**config.mk**
```make
export PLATFORM = ihp-sg13g2
export DESIGN_NAME = hazard_unit
export DESIGN_NICKNAME = d
export VERILOG_FILES = /design/src/rtl/hazard_unit.sv
export SDC_FILE = /design/constraint.sdc
export NUM_CORES = 1
export LEC_CHECK = 0
export ABC_CLOCK_PERIOD_IN_PS = 1650
export BUFFER_PORTS_ARGS = -buffer_cell sg13g2_buf_1
export CORE_MARGIN = 24
export CORE_UTILIZATION = 48
export CTS_CLUSTER_SIZE = 4
export DETAILED_ROUTE_END_ITERATION = 6
export PLACE_DENSITY = 0.78
export REMOVE_ABC_BUFFERS = 1
export SLEW_MARGIN = 20
export SYNTH_ARGS = -nofsm -noshare
export SYNTH_HDL_FRONTEND = slang
export SYNTH_SLANG_ARGS = --single-unit
export TNS_END_PERCENT = 5
```
**constraint.sdc**
```tcl
create_clock -name clk -period 1.65 [get_ports clk]
set_input_delay 0.165 -clock clk [delete_from_list [all_inputs] [get_ports clk]]
set_output_delay 0.165 -clock clk [all_outputs]
set_load 0.01 [all_outputs]
```
**src/rtl/hazard_unit.sv**
```systemverilog
// -----------------------------------------------------------------------------
// hazard_unit
//
// Pipeline hazard detector for the 5-stage MIPS core. It sits directly upstream
// of the NPC stage and does four jobs:
//   - Raises Bubble when ID must wait for an older instruction:
//       * load-use: a load in EX writes a register that ID reads.
//       * branch operands: a branch resolved in ID depends on EX or on a load in MEM.
//       * mult/div: the HI/LO unit is busy.
//     Bubble freezes NPC and IF/ID and puts a NOP into ID/EX.
//   - Turns NPC's registered Flush into an IF/ID flush. Bubble has priority over it.
//   - Tracks the multi-cycle mult/div unit with an IDLE/BUSY FSM and a down-counter.
//   - Counts stalled cycles in a saturating counter for performance debug.
//
// Ports:
//   clk, rst            rising-edge clock, asynchronous active-high reset
//   ID_rs/ID_rt         source fields of the instruction in ID
//   ID_uses_rs/rt       qualify whether ID really reads rs/rt
//   ID_is_branch        ID instruction resolves in ID (beq/bne/jr/jalr)
//   ID_reads_hilo       ID instruction is mfhi/mflo
//   ID_md_start         ID instruction is mult/multu/div/divu
//   ID_md_is_div        1 = div/divu, 0 = mult/multu
//   EX_MemRead/RegWrite/EX_dst  EX-stage load flag, write flag, destination
//   MEM_MemRead/MEM_dst         MEM-stage load flag and destination
//   Flush               NPC redirect flag
//   Bubble              stall for NPC and IF/ID
//   ifid_flush          zero the IF/ID register
//   idex_flush          insert a NOP into ID/EX
//   md_busy             mult/div unit occupied (registered)
//   md_done             one-cycle pulse on the last busy cycle
//   stall_cnt           saturating count of cycles with Bubble=1
// -----------------------------------------------------------------------------
module hazard_unit #(
   parameter int unsigned MUL_LAT = 4,
   parameter int unsigned DIV_LAT = 16,
   parameter int unsigned CNT_W   = 32
) (
   input  logic             clk,
   input  logic             rst,
   input  logic [4:0]       ID_rs,
   input  logic [4:0]       ID_rt,
   input  logic             ID_uses_rs,
   input  logic             ID_uses_rt,
   input  logic             ID_is_branch,
   input  logic             ID_reads_hilo,
   input  logic             ID_md_start,
   input  logic             ID_md_is_div,
   input  logic             EX_MemRead,
   input  logic             EX_RegWrite,
   input  logic [4:0]       EX_dst,
   input  logic             MEM_MemRead,
   input  logic [4:0]       MEM_dst,
   input  logic             Flush,
   output logic             Bubble,
   output logic             ifid_flush,
   output logic             idex_flush,
   output logic             md_busy,
   output logic             md_done,
   output logic [CNT_W-1:0] stall_cnt
);

   localparam int unsigned MAX_LAT = (DIV_LAT > MUL_LAT) ? DIV_LAT : MUL_LAT;
   localparam int unsigned LAT_W   = $clog2(MAX_LAT + 1);

   typedef enum logic {
      StIdle,
      StBusy
   } md_state_t;

   md_state_t        r_state;
   logic [LAT_W-1:0] r_md_cnt;
   logic [CNT_W-1:0] r_stall_cnt;

   logic w_rs_ex, w_rt_ex, w_rs_mem, w_rt_mem;
   logic w_ex_match, w_mem_match;
   logic w_load_use, w_branch_haz, w_md_haz;
   logic w_bubble;
   logic w_md_busy;
   logic w_md_accept;

   // Register $0 is hard-wired to zero, so a zero destination never creates a dependency.
   always_comb begin
      w_rs_ex  = ID_uses_rs && (ID_rs == EX_dst)  && (EX_dst  != 5'd0);
      w_rt_ex  = ID_uses_rt && (ID_rt == EX_dst)  && (EX_dst  != 5'd0);
      w_rs_mem = ID_uses_rs && (ID_rs == MEM_dst) && (MEM_dst != 5'd0);
      w_rt_mem = ID_uses_rt && (ID_rt == MEM_dst) && (MEM_dst != 5'd0);
   end

   assign w_ex_match  = w_rs_ex  | w_rt_ex;
   assign w_mem_match = w_rs_mem | w_rt_mem;

   assign w_md_busy    = (r_state == StBusy);
   assign w_load_use   = EX_MemRead & w_ex_match;
   assign w_branch_haz = ID_is_branch & ((EX_RegWrite & w_ex_match) |
                                         (MEM_MemRead & w_mem_match));
   assign w_md_haz     = w_md_busy & (ID_reads_hilo | ID_md_start);

   // Combinational so NPC holds in the same cycle. The reset term forces the outputs low
   // while rst is held, even if hazard inputs are present.
   assign w_bubble = ~rst & (w_load_use | w_branch_haz | w_md_haz);

   // A wrong-path start (with Flush) or a stalled start is never accepted. A start while
   // BUSY is already covered by w_md_haz, but the IDLE term keeps that explicit.
   assign w_md_accept = ID_md_start & ~w_bubble & ~Flush & (r_state == StIdle);

   assign Bubble     = w_bubble;
   assign idex_flush = w_bubble;
   assign ifid_flush = ~rst & Flush & ~w_bubble;
   assign md_busy    = w_md_busy;
   assign md_done    = w_md_busy & (r_md_cnt == LAT_W'(1));
   assign stall_cnt  = r_stall_cnt;

   // mult/div occupancy FSM. The counter holds the remaining busy cycles, including the
   // current one, so md_done fires while it reads 1.
   always_ff @(posedge clk or posedge rst) begin
      if (rst) begin
         r_state  <= StIdle;
         r_md_cnt <= '0;
      end else begin
         unique case (r_state)
            StIdle: begin
               if (w_md_accept) begin
                  r_state  <= StBusy;
                  r_md_cnt <= ID_md_is_div ? LAT_W'(DIV_LAT) : LAT_W'(MUL_LAT);
               end
            end
            StBusy: begin
               r_md_cnt <= r_md_cnt - LAT_W'(1);
               if (r_md_cnt == LAT_W'(1)) begin
                  r_state <= StIdle;
               end
            end
            default: begin
               r_state  <= StIdle;
               r_md_cnt <= '0;
            end
         endcase
      end
   end

   // Saturating stall counter: it sticks at all-ones instead of wrapping.
   always_ff @(posedge clk or posedge rst) begin
      if (rst) begin
         r_stall_cnt <= '0;
      end else if (w_bubble && (r_stall_cnt != {CNT_W{1'b1}})) begin
         r_stall_cnt <= r_stall_cnt + CNT_W'(1);
      end
   end

endmodule
```
**ihp-sg13g2_excerpts/config.mk**
```make
# Some lines of ihp-sg13g2/config.mk
# A value set with ?= is a default, which the design's own settings replace.
export DONT_USE_CELLS += \
sg13g2_lgcp_1 \
sg13g2_sighold \
sg13g2_slgcp_1 \
sg13g2_dfrbp_2
export CORE_MARGIN ?= 17.5
export PLACE_DENSITY ?= 0.65
export MIN_ROUTING_LAYER    ?= Metal2
export MAX_ROUTING_LAYER    ?= Metal5
```
**ihp-sg13g2_excerpts/tech.lef**
```lef
# Some lines of ihp-sg13g2/lef/sg13g2_tech.lef
LAYER Metal2
  TYPE ROUTING ;
  DIRECTION VERTICAL ;
  PITCH 0.48 ;
  WIDTH 0.20 ;
END Metal2
LAYER Metal3
  TYPE ROUTING ;
  DIRECTION HORIZONTAL ;
  PITCH 0.42 ;
  WIDTH 0.20 ;
END Metal3
LAYER Metal4
  TYPE ROUTING ;
  DIRECTION VERTICAL ;
  PITCH 0.48 ;
  WIDTH 0.20 ;
END Metal4
LAYER Metal5
  TYPE ROUTING ;
  DIRECTION HORIZONTAL ;
  PITCH 0.42 ;
  WIDTH 0.20 ;
END Metal5
# Some lines of ihp-sg13g2/lef/sg13g2_stdcell.lef
SITE CoreSite
  CLASS CORE ;
  SIZE 0.48 BY 3.78 ;
END CoreSite
```
**ihp-sg13g2_excerpts/setRC.tcl**
```tcl
# Some lines of ihp-sg13g2/setRC.tcl
# Resistance in kohm and capacitance in pF, per um of wire. Final timing uses extracted values instead.
set_layer_rc -layer Metal2 -resistance 2.53519E-03 -capacitance 1.69121E-04
set_layer_rc -layer Metal3 -resistance 1.54329E-03 -capacitance 1.82832E-04
set_layer_rc -layer Metal4 -resistance 6.31424E-04 -capacitance 1.66454E-04
set_layer_rc -layer Metal5 -resistance 6.84051E-04 -capacitance 8.57431E-05
set_wire_rc -signal -resistance 2.07259E-03 -capacitance 1.73072E-04
set_wire_rc -clock -resistance 2.48603E-03 -capacitance 1.44812E-04
```
**ihp-sg13g2_excerpts/cells.lib**
```liberty
/* Excerpt of the cell library that the flow read, with its values unchanged. Cells: for some kinds
   of gate, the type with the most instances after synthesis (run 1). Some cells of the worst setup
   path after layout (run 1) are included. Some of that path's arcs have their delay table, in full.
   Everything else is left out. */
/* ihp-sg13g2/lib/sg13g2_stdcell_typ_1p20V_25C.lib */
library (sg13g2_stdcell_typ_1p20V_25C) {
  delay_model : table_lookup;
  capacitive_load_unit (1,pf);
  leakage_power_unit : "1pW";
  time_unit : "1ns";
  voltage_unit : "1V";
  nom_temperature : 25;
  nom_voltage : 1.2;
  operating_conditions (sg13g2_stdcell_typ_1p20V_25C) {
    process : 1;
    temperature : 25;
    voltage : 1.2;
  }
  lu_table_template (TIMING_DELAY_7x7ds1) {
    variable_1 : input_net_transition;
    variable_2 : total_output_net_capacitance;
  }
  cell (sg13g2_and2_1) {
    area : 9.072;
    pin (X) {
      direction : "output";
      function : "(A*B)";
      timing () {
        related_pin : "A";
        timing_sense : positive_unate;
        timing_type : combinational;
        cell_rise (TIMING_DELAY_7x7ds1) {
          index_1 ("0.0186, 0.0966, 0.174, 0.3294, 0.6408, 1.263, 2.5074");
          index_2 ("0.001, 0.0234, 0.039, 0.0648, 0.108, 0.18, 0.3");
          values ( \
            "0.0662975, 0.135082, 0.178785, 0.250414, 0.370133, 0.569514, 0.901405", \
            "0.0984872, 0.168245, 0.211872, 0.283658, 0.403311, 0.603293, 0.934841", \
            "0.119611, 0.190195, 0.234048, 0.305842, 0.425474, 0.624939, 0.957404", \
            "0.149466, 0.222967, 0.266575, 0.337999, 0.457728, 0.657588, 0.989787", \
            "0.189275, 0.270038, 0.31354, 0.384691, 0.503639, 0.703789, 1.03538", \
            "0.24278, 0.336912, 0.380839, 0.4522, 0.570777, 0.769751, 1.10164", \
            "0.314294, 0.430414, 0.478318, 0.550556, 0.670703, 0.870141, 1.2022" \
          );
        }
      }
    }
    pin (A) {
      direction : "input";
      capacitance : 0.00254256;
      rise_capacitance : 0.00254437;
      fall_capacitance : 0.00254074;
    }
    pin (B) {
      direction : "input";
      capacitance : 0.00253612;
      rise_capacitance : 0.0025895;
      fall_capacitance : 0.00248274;
    }
  }
  cell (sg13g2_dfrbpq_1) {
    area : 48.9888;
    cell_leakage_power : 510.516;
    pin (Q) {
      direction : "output";
      function : "IQ";
    }
    pin (CLK) {
      direction : "input";
      capacitance : 0.00276968;
      rise_capacitance : 0.00296935;
      fall_capacitance : 0.00253673;
    }
    pin (D) {
      direction : "input";
      capacitance : 0.00141962;
      rise_capacitance : 0.00140953;
      fall_capacitance : 0.00142972;
    }
    pin (RESET_B) {
      direction : "input";
      capacitance : 0.00508666;
      rise_capacitance : 0.00509659;
      fall_capacitance : 0.00507838;
    }
    ff (IQ,IQN) {
      clear : "RESET_B'";
      clocked_on : "CLK";
      next_state : "D";
    }
  }
  cell (sg13g2_nor3_1) {
    area : 9.072;
    cell_leakage_power : 95.0841;
    pin (Y) {
      direction : "output";
      function : "!(A+B+C)";
      timing () {
        related_pin : "C";
        timing_sense : negative_unate;
        timing_type : combinational;
        cell_rise (TIMING_DELAY_7x7ds1) {
          index_1 ("0.0186, 0.0966, 0.174, 0.3294, 0.6408, 1.263, 2.5074");
          index_2 ("0.001, 0.0234, 0.039, 0.0648, 0.108, 0.18, 0.3");
          values ( \
            "0.05497, 0.255903, 0.392517, 0.618077, 0.995398, 1.62475, 2.67217", \
            "0.079928, 0.28532, 0.42247, 0.648649, 1.02742, 1.6559, 2.70405", \
            "0.0963977, 0.315647, 0.452484, 0.678887, 1.0568, 1.68655, 2.73439", \
            "0.11943, 0.375461, 0.516709, 0.74326, 1.12112, 1.75048, 2.79877", \
            "0.152682, 0.473243, 0.633798, 0.873176, 1.25466, 1.88333, 2.93113", \
            "0.200094, 0.611651, 0.809913, 1.09075, 1.50509, 2.14683, 3.19143", \
            "0.268871, 0.802406, 1.05985, 1.41127, 1.91209, 2.6306, 3.7215" \
          );
        }
      }
    }
    pin (A) {
      direction : "input";
      capacitance : 0.00301098;
      rise_capacitance : 0.00297013;
      fall_capacitance : 0.00305182;
    }
    pin (B) {
      direction : "input";
      capacitance : 0.00302226;
      rise_capacitance : 0.00301265;
      fall_capacitance : 0.00303188;
    }
    pin (C) {
      direction : "input";
      capacitance : 0.00289876;
      rise_capacitance : 0.00297618;
      fall_capacitance : 0.00282134;
    }
  }
  cell (sg13g2_xor2_1) {
    area : 14.5152;
    cell_leakage_power : 184.817;
    pin (X) {
      direction : "output";
      function : "(A^B)";
    }
    pin (A) {
      direction : "input";
      capacitance : 0.00574527;
      rise_capacitance : 0.00581365;
      fall_capacitance : 0.00567688;
    }
    pin (B) {
      direction : "input";
      capacitance : 0.00513561;
      rise_capacitance : 0.00521677;
      fall_capacitance : 0.00505445;
    }
  }
}
```
== After elaboration in Yosys (flattened, before gate mapping) ==
Cells that the tools add are included.

* Add/subtract/negate cells: 2
* Eq/ne operators: 7
* Muxes and demuxes: 6
* Bitwise logic cells: 22
* Reduce and logical (&&, ||, !) cells: 11

{| class="wikitable"
|+ Operators by type and width
! kind !! number
|-
| $add A32 B1 Y32 const B || 1
|-
| $ne A32 B32 Y1 const B || 1
|-
| $eq A5 B5 Y1 || 4
|-
| $and A1 B1 Y1 || 12
|-
| $mux W5 || 2
|-
| $pmux W5 S2 || 1
|-
| $reduce_bool A5 Y1 || 2
|-
| $logic_and A1 B1 Y1 || 9
|-
| $or A1 B1 Y1 || 6
|-
| $eq A5 B1 Y1 const B || 1
|-
| $sub A5 B1 Y5 const B || 1
|-
| $not A1 Y1 || 4
|-
| $mux W1 || 2
|-
| $ne A2 B2 Y1 const B || 1
|-
| $pmux W1 S2 || 1
|}

* Bits in registers: 38
* Input port bits: 32
* Output and inout port bits: 37
* Logic and storage cells: 51

== Depth between registers and ports, before layout ==
Gate-level depths: netlist (run 1).

* Depth in word-level cells: 16
* Mapped depth: 8
* Gate-level depth less buffers: 7

== Least setup slack after synthesis (run 1) ==
Ideal clock, no wire load.

* Kind: input to register
* Start: input rst
* End: register r_stall_cnt[20], in the netlist stall_cnt[20]
* Setup time: 0.131 ns
* Data arrival time: 1.620 ns
* Required time: 1.519 ns
* Slack: -0.101 ns
* Stages on the path: 7
* Path buffers: 1
* Path through: inv_1 nand2_1 o21ai_1 a21oi_2 buf_1 nor4_1 xnor2_1

* Longest elaborated chain between the ends: 3

{| class="wikitable"
|+ RTL lines
! item !! line !! source
|-
| start: declaration || 39 || <nowiki>input logic rst,</nowiki>
|-
| $not A1 Y1 || 100 || <nowiki>assign w_bubble = ~rst & (w_load_use | w_branch_haz | w_md_haz);</nowiki>
|-
| $and A1 B1 Y1 || 100 ||
|-
| $logic_and A1 B1 Y1 || 145 || <nowiki>end else if (w_bubble && (r_stall_cnt != {CNT_W{1'b1}})) begin</nowiki>
|-
| end signal: assignment || 146 || <nowiki>r_stall_cnt <= r_stall_cnt + CNT_W'(1);</nowiki>
|-
| end: declaration || 72 || <nowiki>logic [CNT_W-1:0] r_stall_cnt;</nowiki>
|}

Every way passes these cells.
A chain may end at the register's enable or synchronous reset.

== Worst setup path after layout (run 1) ==
* Start: register r_stall_cnt[10], in the netlist stall_cnt[10]
* End: register r_stall_cnt[30], in the netlist stall_cnt[30]

* Longest elaborated chain between the ends: 2
* Elaborated cells on any way between the ends: 3
* Classes of those cells: 1 x add/sub; 1 x eq/ne; 1 x reduce/logical

{| class="wikitable"
|+ RTL lines
! item
|-
| branches (longest 2 deep; another with $add A32 B1 Y32)
|}

Several ways; the timed one is not identified.

== Use of the excerpt's cells after synthesis (run 1) ==
{| class="wikitable"
|+ Cells by type
! cell !! number !! area of all instances (um2)
|-
| dfrbpq_1 || 38 || 1861.6
|-
| xor2_1 || 36 || 522.5
|-
| nor3_1 || 22 || 199.6
|-
| and2_1 || 7 || 63.5
|-
| other types (25) || 137 || 1404.3
|-
| total || 240 || 4051.5
|}

== Cell delays on the worst setup path of the routed design (run 1) ==
With extracted wires. A load is pins plus wire; the timer also models wire resistance, so a delay can differ from the table's value at that load.

* Kind: register to register
* Clock arrival at the launching flip-flop: 0.2232 ns

{| class="wikitable"
|+ Arc by arc
! cell !! pins !! edges !! input wire delay (ns) !! input transition (ns) !! fanout !! output load (pF) !! arc delay (ns)
|-
| dfrbpq_1 || CLK->Q || rise->rise || 0.0000 || 0.0403 || 4 || 0.0210 || 0.2250
|-
| nand4_1 || A->Y || rise->fall || 0.0003 || 0.0926 || 3 || 0.0152 || 0.2002
|-
| nor4_2 || A->Y || fall->rise || 0.0001 || 0.2036 || 2 || 0.0078 || 0.1990
|-
| and2_1 || A->X || rise->rise || 0.0001 || 0.1345 || 3 || 0.0111 || 0.1403
|-
| nand4_1 || A->Y || rise->fall || 0.0000 || 0.0585 || 3 || 0.0141 || 0.1774
|-
| buf_1 || A->X || fall->fall || 0.0001 || 0.1871 || 2 || 0.0089 || 0.1283
|-
| buf_1 || A->X || fall->fall || 0.0000 || 0.0411 || 2 || 0.0094 || 0.0829
|-
| nor3_1 || C->Y || fall->rise || 0.0001 || 0.0382 || 1 || 0.0057 || 0.1034
|-
| mux2_1 || S->X || rise->fall || 0.0000 || 0.1167 || 1 || 0.0038 || 0.1856
|}

* Data arrival time: 1.6662 ns
* Required time: 1.7567 ns
* Slack: 0.0905 ns

==> reports/qor.txt, run 1 <==
final net count -> 375
Reg2Reg Depth -> 8
WL final -> 8220 µm
clock skew -> 0.00410 ns
XOR/XNOR Fraction of Synth Area -> 18.3%
CP arrival -> 1.67 ns
CTS tree -> done
cell accounting for the most synthesized area -> dfrbpq_1
max-capacitance violation count -> 0
CTS clk-pin slew, worst paths -> 0.04 ns
Post-Route Setup TNS -> 0 ns
final instance area -> 4850 µm²
critical path required time -> 1.76 ns
worst hold path type -> input pin to flop
pin count of the biggest net entering global routing -> 9
Die W -> 140 µm
die height -> 140 µm
CP peak stage delay -> 0.22 ns
Util after Layout -> 60.8%
Top-Level Pins -> 69
vias -> 1944
register area share after synthesis -> 45.9%
TritonCTS Buffers -> 9
mux cell area share after synthesis -> 1.79%
Worst-Skew Late Latency -> 0.22 ns
worst-case clock buffer depth -> 2
Wirelength per Cell -> 24.0 µm
placed inst area -> 4650 µm²
ys flop type -> dfrbpq_1
CP max FO -> 4
Layout area overhead -> 19.7%
share of the synthesized area in the top cell type -> 45.9%
most common cell in the synthesized netlist -> dfrbpq_1
top post-synthesis cells by area -> dfrbpq_1 46%, xor2_1 13%, xnor2_1 5.4%
post-detail-place hpwl -> 6770 µm
share of layout cells above drive strength 1 -> 6.41%
Synth Warn # -> 1
Fillers -> 432
first-pass GRT wire length -> 12800 µm
CP Launch Type -> flop
Power, Total -> 2.52 mW
Port Buffers -> 68
initial antenna violation count -> 0
hold_sp -> ID_md_is_div
Die Area -> 19600 µm²
Max Freq -> 641 MHz
Tap Cells -> 0
Starting Density -> 50.8%
H-tree depth -> 3
mean area per synthesized cell -> 16.9 µm²
max-slew violation count -> 0
worst setup margin -> 0.0905 ns
flops & latches, synth -> 38
First-pass DRT Iterations -> 5
FF-to-FF End -> stall_cnt[30]
final hold vios -> 0
final period utilization -> 94.5%
Power Density -> 519 nW/µm²
Routed Antenna Nets -> 0
core area -> 7970 µm²
Synth Instances -> 240
Leak -> 215 nW
clk sinks -> 38
Slew headroom -> 90.2%
site row count -> 23
VDD IR max -> 3.73 mV
Worst Hold Slack -> 0.148 ns
final setup fails -> 0
Worst Hold Depth -> 2
global route total overflow -> 0
Crit Path Category -> flop to flop
slowest stage cell on the critical path -> dfrbpq_1
clk root buf -> buf_4
Final GP Congestion -> 0.584
Post-synth top cells -> 38 x dfrbpq_1, 36 x xor2_1, 22 x nor3_1
n_diodes -> 0
Syn Std Cell Area -> 4050 µm²
First DRT Iteration DRCs -> 122
WHS Endpoint -> r_md_cnt[4]
worst slack at placement -> -0.0265 ns
CP Capture Type -> flop
status -> finished, final reports clean
Unique masters post-synth -> 29
actual transition at the worst max-transition pin -> 0.246 ns
drt drc -> 0
Worst R2R Start -> stall_cnt[10]
placed cell count -> 325
cts hold-fix bufs -> 0
Vias per Instance -> 5.67
R2R Setup Slk -> 0.09 ns
Tmin final -> 1.56 ns
pins over their fanout limit -> 0
Finished Layout Cells -> 343
crit path cell chain -> nand4_1 -> nor4_2 -> and2_1 -> nand4_1 -> buf_1 -> buf_1 -> nor3_1 -> mux2_1
vias in the first global route -> 2088
GRT Total Usage -> 5.87%
Compound-Gate Fraction of Synth Area -> 4.75%
simple-gate area share of the yosys netlist -> 24.2%
largest family of logic cells by synthesized area -> simple AND/OR/NAND/NOR gates
## kinds of logic (layout without fill, tap and decap cells)
kind of cell | count (synthesis) | after routing
mux | 4 | 4
simple gates | 101 | 101
compound gates | 19 | 19
xor+xnor | 51 | 51
flops | 38 | 38
buf+inv | 27 | 130
## layout by cell type, fill, tap and decap left out, types with 3 or more instances in the layout
| cell | n |
|---|---|
| buf_2 | 4 |
| xnor2_1 | 15 |
| xor2_1 | 36 |
| inv_1 | 20 |
| nor4_2 | 3 |
| nor2_1 | 8 |
| nand2b_1 | 6 |
| buf_4 | 11 |
| a21oi_1 | 7 |
| a21o_1 | 3 |
| o21ai_1 | 6 |
| dfrbpq_1 | 38 |
| nor4_1 | 15 |
| mux2_1 | 4 |
| nand4_1 | 9 |
| nand3_1 | 8 |
| nor3_1 | 21 |
| buf_1 | 95 |
| nand2_1 | 14 |
| and2_1 | 7 |
## what timing repair did
item,CTS,global route
setup buffers,1,6
gates resized for setup,0,1
hold endpoints to repair,0,0
endpoints found under the setup margin,1,30
pin swaps,1,6
## critical path: cells and delay by family (launching register included)
family | cells | cell delay (ns)
simple gates | 5 | 0.82
flops | 1 | 0.22
buf+inv | 2 | 0.21
mux | 1 | 0.19
## metal layers
metal / global-route usage (%) / vias to the layer above / wire [µm]
Metal1: - / 1060 / -
Metal2: 13.2 / 853 / 4040
Metal3: 10.6 / 31 / 4060
Metal4: 0 / 0 / 122
Metal5: 0 / - / 0
## flip-flops by register name, indices dropped and copies added, names as in the netlist
| name | count |
|---|---|
| md_busy | 1 |
| stall_cnt | 32 |
| r_md_cnt | 5 |
## worst max path at each step
stage / start / endpoint / slack, ns / depth (start not counted)
detailed placement: MEM_dst[3] / stall_cnt[10] / -0.03 / 10
global placement: MEM_dst[3] / stall_cnt[5] / 0.05 / 9
floorplan: rst / stall_cnt[18] / -0.21 / 4
finish: stall_cnt[10] / stall_cnt[30] / 0.09 / 8
CTS: stall_cnt[10] / stall_cnt[28] / 0.03 / 7
global route: stall_cnt[10] / stall_cnt[30] / -0.03 / 8
## power by group
| group | total [mW] | internal (mW) | switching (mW) |
|---|---|---|---|
| logic | 0.562 | 0.270 | 0.292 |
| registers | 1.56 | 1.45 | 0.109 |
| clock network | 0.396 | 0.203 | 0.193 |
| total | 2.52 | 1.92 | 0.594 |
## area by class of cell
| class | count | area [µm²] | area share (%) |
|---|---|---|---|
| flip-flops and latches | 38 | 1860 | 38.4 |
| clock buffers | 9 | 131 | 2.69 |
| repair buffers | 101 | 755 | 15.6 |
| multi-input cells | 175 | 1990 | 41.1 |
| inverters | 18 | 98.0 | 2.02 |
| clock inverters | 2 | 10.9 | 0.225 |
(Power assumes the default switching activity.)
==> run 2, diff against run 1 <==
--- a/config.mk
+++ b/config.mk
@@ -11,7 +11,7 @@
 export CORE_UTILIZATION = 48
 export CTS_CLUSTER_SIZE = 4
 export DETAILED_ROUTE_END_ITERATION = 6
-export PLACE_DENSITY = 0.78
+export PLACE_DENSITY = 0.79
 export REMOVE_ABC_BUFFERS = 1
 export SLEW_MARGIN = 20
 export SYNTH_ARGS = -nofsm -noshare
==> run 2 against run 1 <==
Effect of this change:
- total power about the same
- via count rose by 2.3%
- clock power rose by 2%
- critical path depth unchanged
- worst setup slack gained 0.017 ns
- first-iteration DRC count decreased by 2.5%
- cell count is 2.3% lower
- critical endpoint is now stall_cnt[11]
- clock-buffer cell count did not move
- die area did not move
- combinational power decreased by 3%
- highest routed layer unchanged
- sequential power about the same
==> reports/qor.txt, run 2 (synthesis gave the netlist of run 1 again) <==
initial antenna violation count -> 0 (unchanged)
vias in the first global route -> 2053 (-1.7%)
final hold vios -> 0 (unchanged)
placed cell count -> 320 (-1.5%)
DR WL Metal4 -> 222 µm (+82%)
Seq pwr share -> 62.3% (+0.4 points)
Fillers -> 424 (-1.9%)
die height -> 140 µm (unchanged)
core area -> 7970 µm² (unchanged)
first-pass GRT wire length -> 13100 µm (+2.3%)
Max Freq -> 648 MHz (+1.1%)
RSZ-0062 raised after global routing -> true
Wirelength per Cell -> 25.3 µm (+5.4%)
CTS clk-pin slew, worst paths -> 0.04 ns (about the same)
Worst-Skew Late Latency -> 0.22 ns (about the same)
max-slew violation count -> 0 (unchanged)
Setup crit start -> stall_cnt[0]
cts hold-fix bufs -> 0 (unchanged)
Worst Hold Depth -> 2 (unchanged)
global route total overflow -> 0 (unchanged)
worst setup margin -> 0.108 ns (+0.0173 ns)
worst slack at placement -> -0.0525 ns (-0.0261 ns)
final setup fails -> 0 (unchanged)
clock skew -> 0.00647 ns (+0.00237 ns)
Net Sw Frac -> 24.0% (+0.44 points)
pin count of the biggest net entering global routing -> 9 (unchanged)
First DRT Iteration DRCs -> 119 (-2.5%)
Routed Antenna Nets -> 0 (unchanged)
Die W -> 140 µm (unchanged)
max-capacitance violation count -> 0 (unchanged)
Port Buffers -> 68 (unchanged)
placed inst area -> 4600 µm² (-0.98%)
worst-case clock buffer depth -> 2 (unchanged)
commonest non-fill, non-tap cell in the layout -> buf_1
vias -> 1989 (+2.3%)
First-pass DRT Iterations -> 4 (-1)
drt drc -> 0 (unchanged)
Worst R2R Start -> stall_cnt[0]
CP arrival -> 1.63 ns (-0.04 ns)
routed wl Metal3 -> 4050 µm (-0.30%)
worst hold path type -> input pin to flop
Top-Level Pins -> 69 (unchanged)
clock share of power -> 16.0% (+0.3 points)
Leak -> 219 nW (+1.8%)
Layout area overhead -> 18.2%
clk sinks -> 38 (unchanged)
max reg flops -> 32 (unchanged)
Gate power share -> 21.6% (-0.7 points)
Starting Density -> 50.8% (unchanged)
FF-to-FF End -> stall_cnt[11]
critical path required time -> 1.74 ns (-0.02 ns)
Metal2 wire length -> 4190 µm (+3.8%)
n_diodes -> 0 (unchanged)
most frequent cells in the layout -> 88 x buf_1, 38 x dfrbpq_1, 36 x xor2_1
Tmin final -> 1.54 ns (-0.0173 ns)
R2R Setup Slk -> 0.11 ns (+0.02 ns)
WL final -> 8460 µm (+2.9%)
CP max FO -> 6 (+2)
internal power -> 1.91 mW (-0.55%)
final net count -> 367 (-2.1%)
Setup crit end -> stall_cnt[11]
Final GP Congestion -> 0.583 (-0.12%)
clk root buf -> buf_4
Crit Path Category -> flop to flop
share of layout cells above drive strength 1 -> 6.57% (+0.15 points)
CP Launch Type -> flop
post-detail-place hpwl -> 7000 µm (+3.4%)
Die Area -> 19600 µm² (unchanged)
Power Density -> 526 nW/µm² (+1.2%)
actual transition at the worst max-transition pin -> 0.241 ns (-0.00438 ns)
VDD IR max -> 3.72 mV (-0.32%)
CTS tree -> done
Tap Cells -> 0 (unchanged)
status -> finished, final reports clean
final period utilization -> 93.5% (-1.0 points)
CP Capture Type -> flop
Vias per Instance -> 5.94 (+4.8%)
Power, Total -> 2.52 mW (about the same)
pins over their fanout limit -> 0 (unchanged)
Reg2Reg Depth -> 8 (unchanged)
TritonCTS Buffers -> 9 (unchanged)
Finished Layout Cells -> 335 (-2.3%)
GRT Total Usage -> 6.02% (+0.15 points)
H-tree depth -> 3 (unchanged)
Switch Pwr -> 0.605 mW (+1.9%)
site row count -> 23 (unchanged)
final instance area -> 4790 µm² (-1.2%)
Slew headroom -> 90.4% (+0.17 points)
[run 2: cell count changes in the layout (fill, tap and decap cells not counted)]
cell    previous run  this run
nor3_2             1         2
nor3_1            21        20
buf_1             95        88
buf_4             11        10
[run 2: power groups by stage]
stage,logic [mW],clock network (mW),registers (mW)
2_1_floorplan,0.319,0,1.59
3_3_place_gp,0.530,0,1.58
3_5_place_dp,0.553,0,1.58
4_1_cts,0.553,0.415,1.57
5_1_grt,0.613,0.453,1.59
6_report,0.545,0.403,1.57
[run 2: how the worst min path moves through the flow]
stage,to,start
finish,r_md_cnt[4],ID_md_is_div
global placement,stall_cnt[26],stall_cnt[26]
detailed placement,stall_cnt[19],stall_cnt[19]
floorplan,stall_cnt[26],stall_cnt[26]
global route,r_md_cnt[4],ID_md_is_div
CTS,r_md_cnt[4],ID_md_is_div
[run 2: worst max-delay path: stages (launching register included)]
cell      delay [ns]
dfrbpq_1        0.22
nand4_1         0.18
buf_1           0.13
nor2_1          0.12
and4_1          0.22
buf_1           0.15
nand4_1         0.16
nor3_2          0.11
xor2_1          0.13
[run 2: final cells by class]
cell class / instances / area, µm² / area share [%]
repair buffers: 93 / 689 / 14.4
inverters: 18 / 98.0 / 2.05
flip-flops and latches: 38 / 1860 / 38.9
clock inverters: 2 / 10.9 / 0.227
clock buffers: 9 / 131 / 2.73
multi-input cells: 175 / 2000 / 41.7
[run 2: per-layer routing]
metal	vias to the layer above	part of all wire (%)	global-route usage (%)
Metal3	42	48	9.89
Metal1	1042	-	-
Metal4	0	2.6	0.189
Metal2	905	49	14.5
Metal5	-	0	0
[run 2: per-stage QoR]
stage          setup TNS [ns]  utilization [%]  hold WS [ns]
2_1_floorplan           -6.05                -         0.290
3_3_place_gp                0             57.7         0.274
3_5_place_dp           -0.123             57.7         0.278
4_1_cts                     0             59.8         0.132
5_1_grt               -0.0509             60.1         0.135
6_report                    0             60.1         0.144
[run 2: repair_timing]
action                                  4_1_cts  5_1_grt
endpoints found under the setup margin       17       28
resized for setup                             0        4
hold endpoints to repair                      0        0
pin swaps                                     1        4
setup buffers                                 3        1
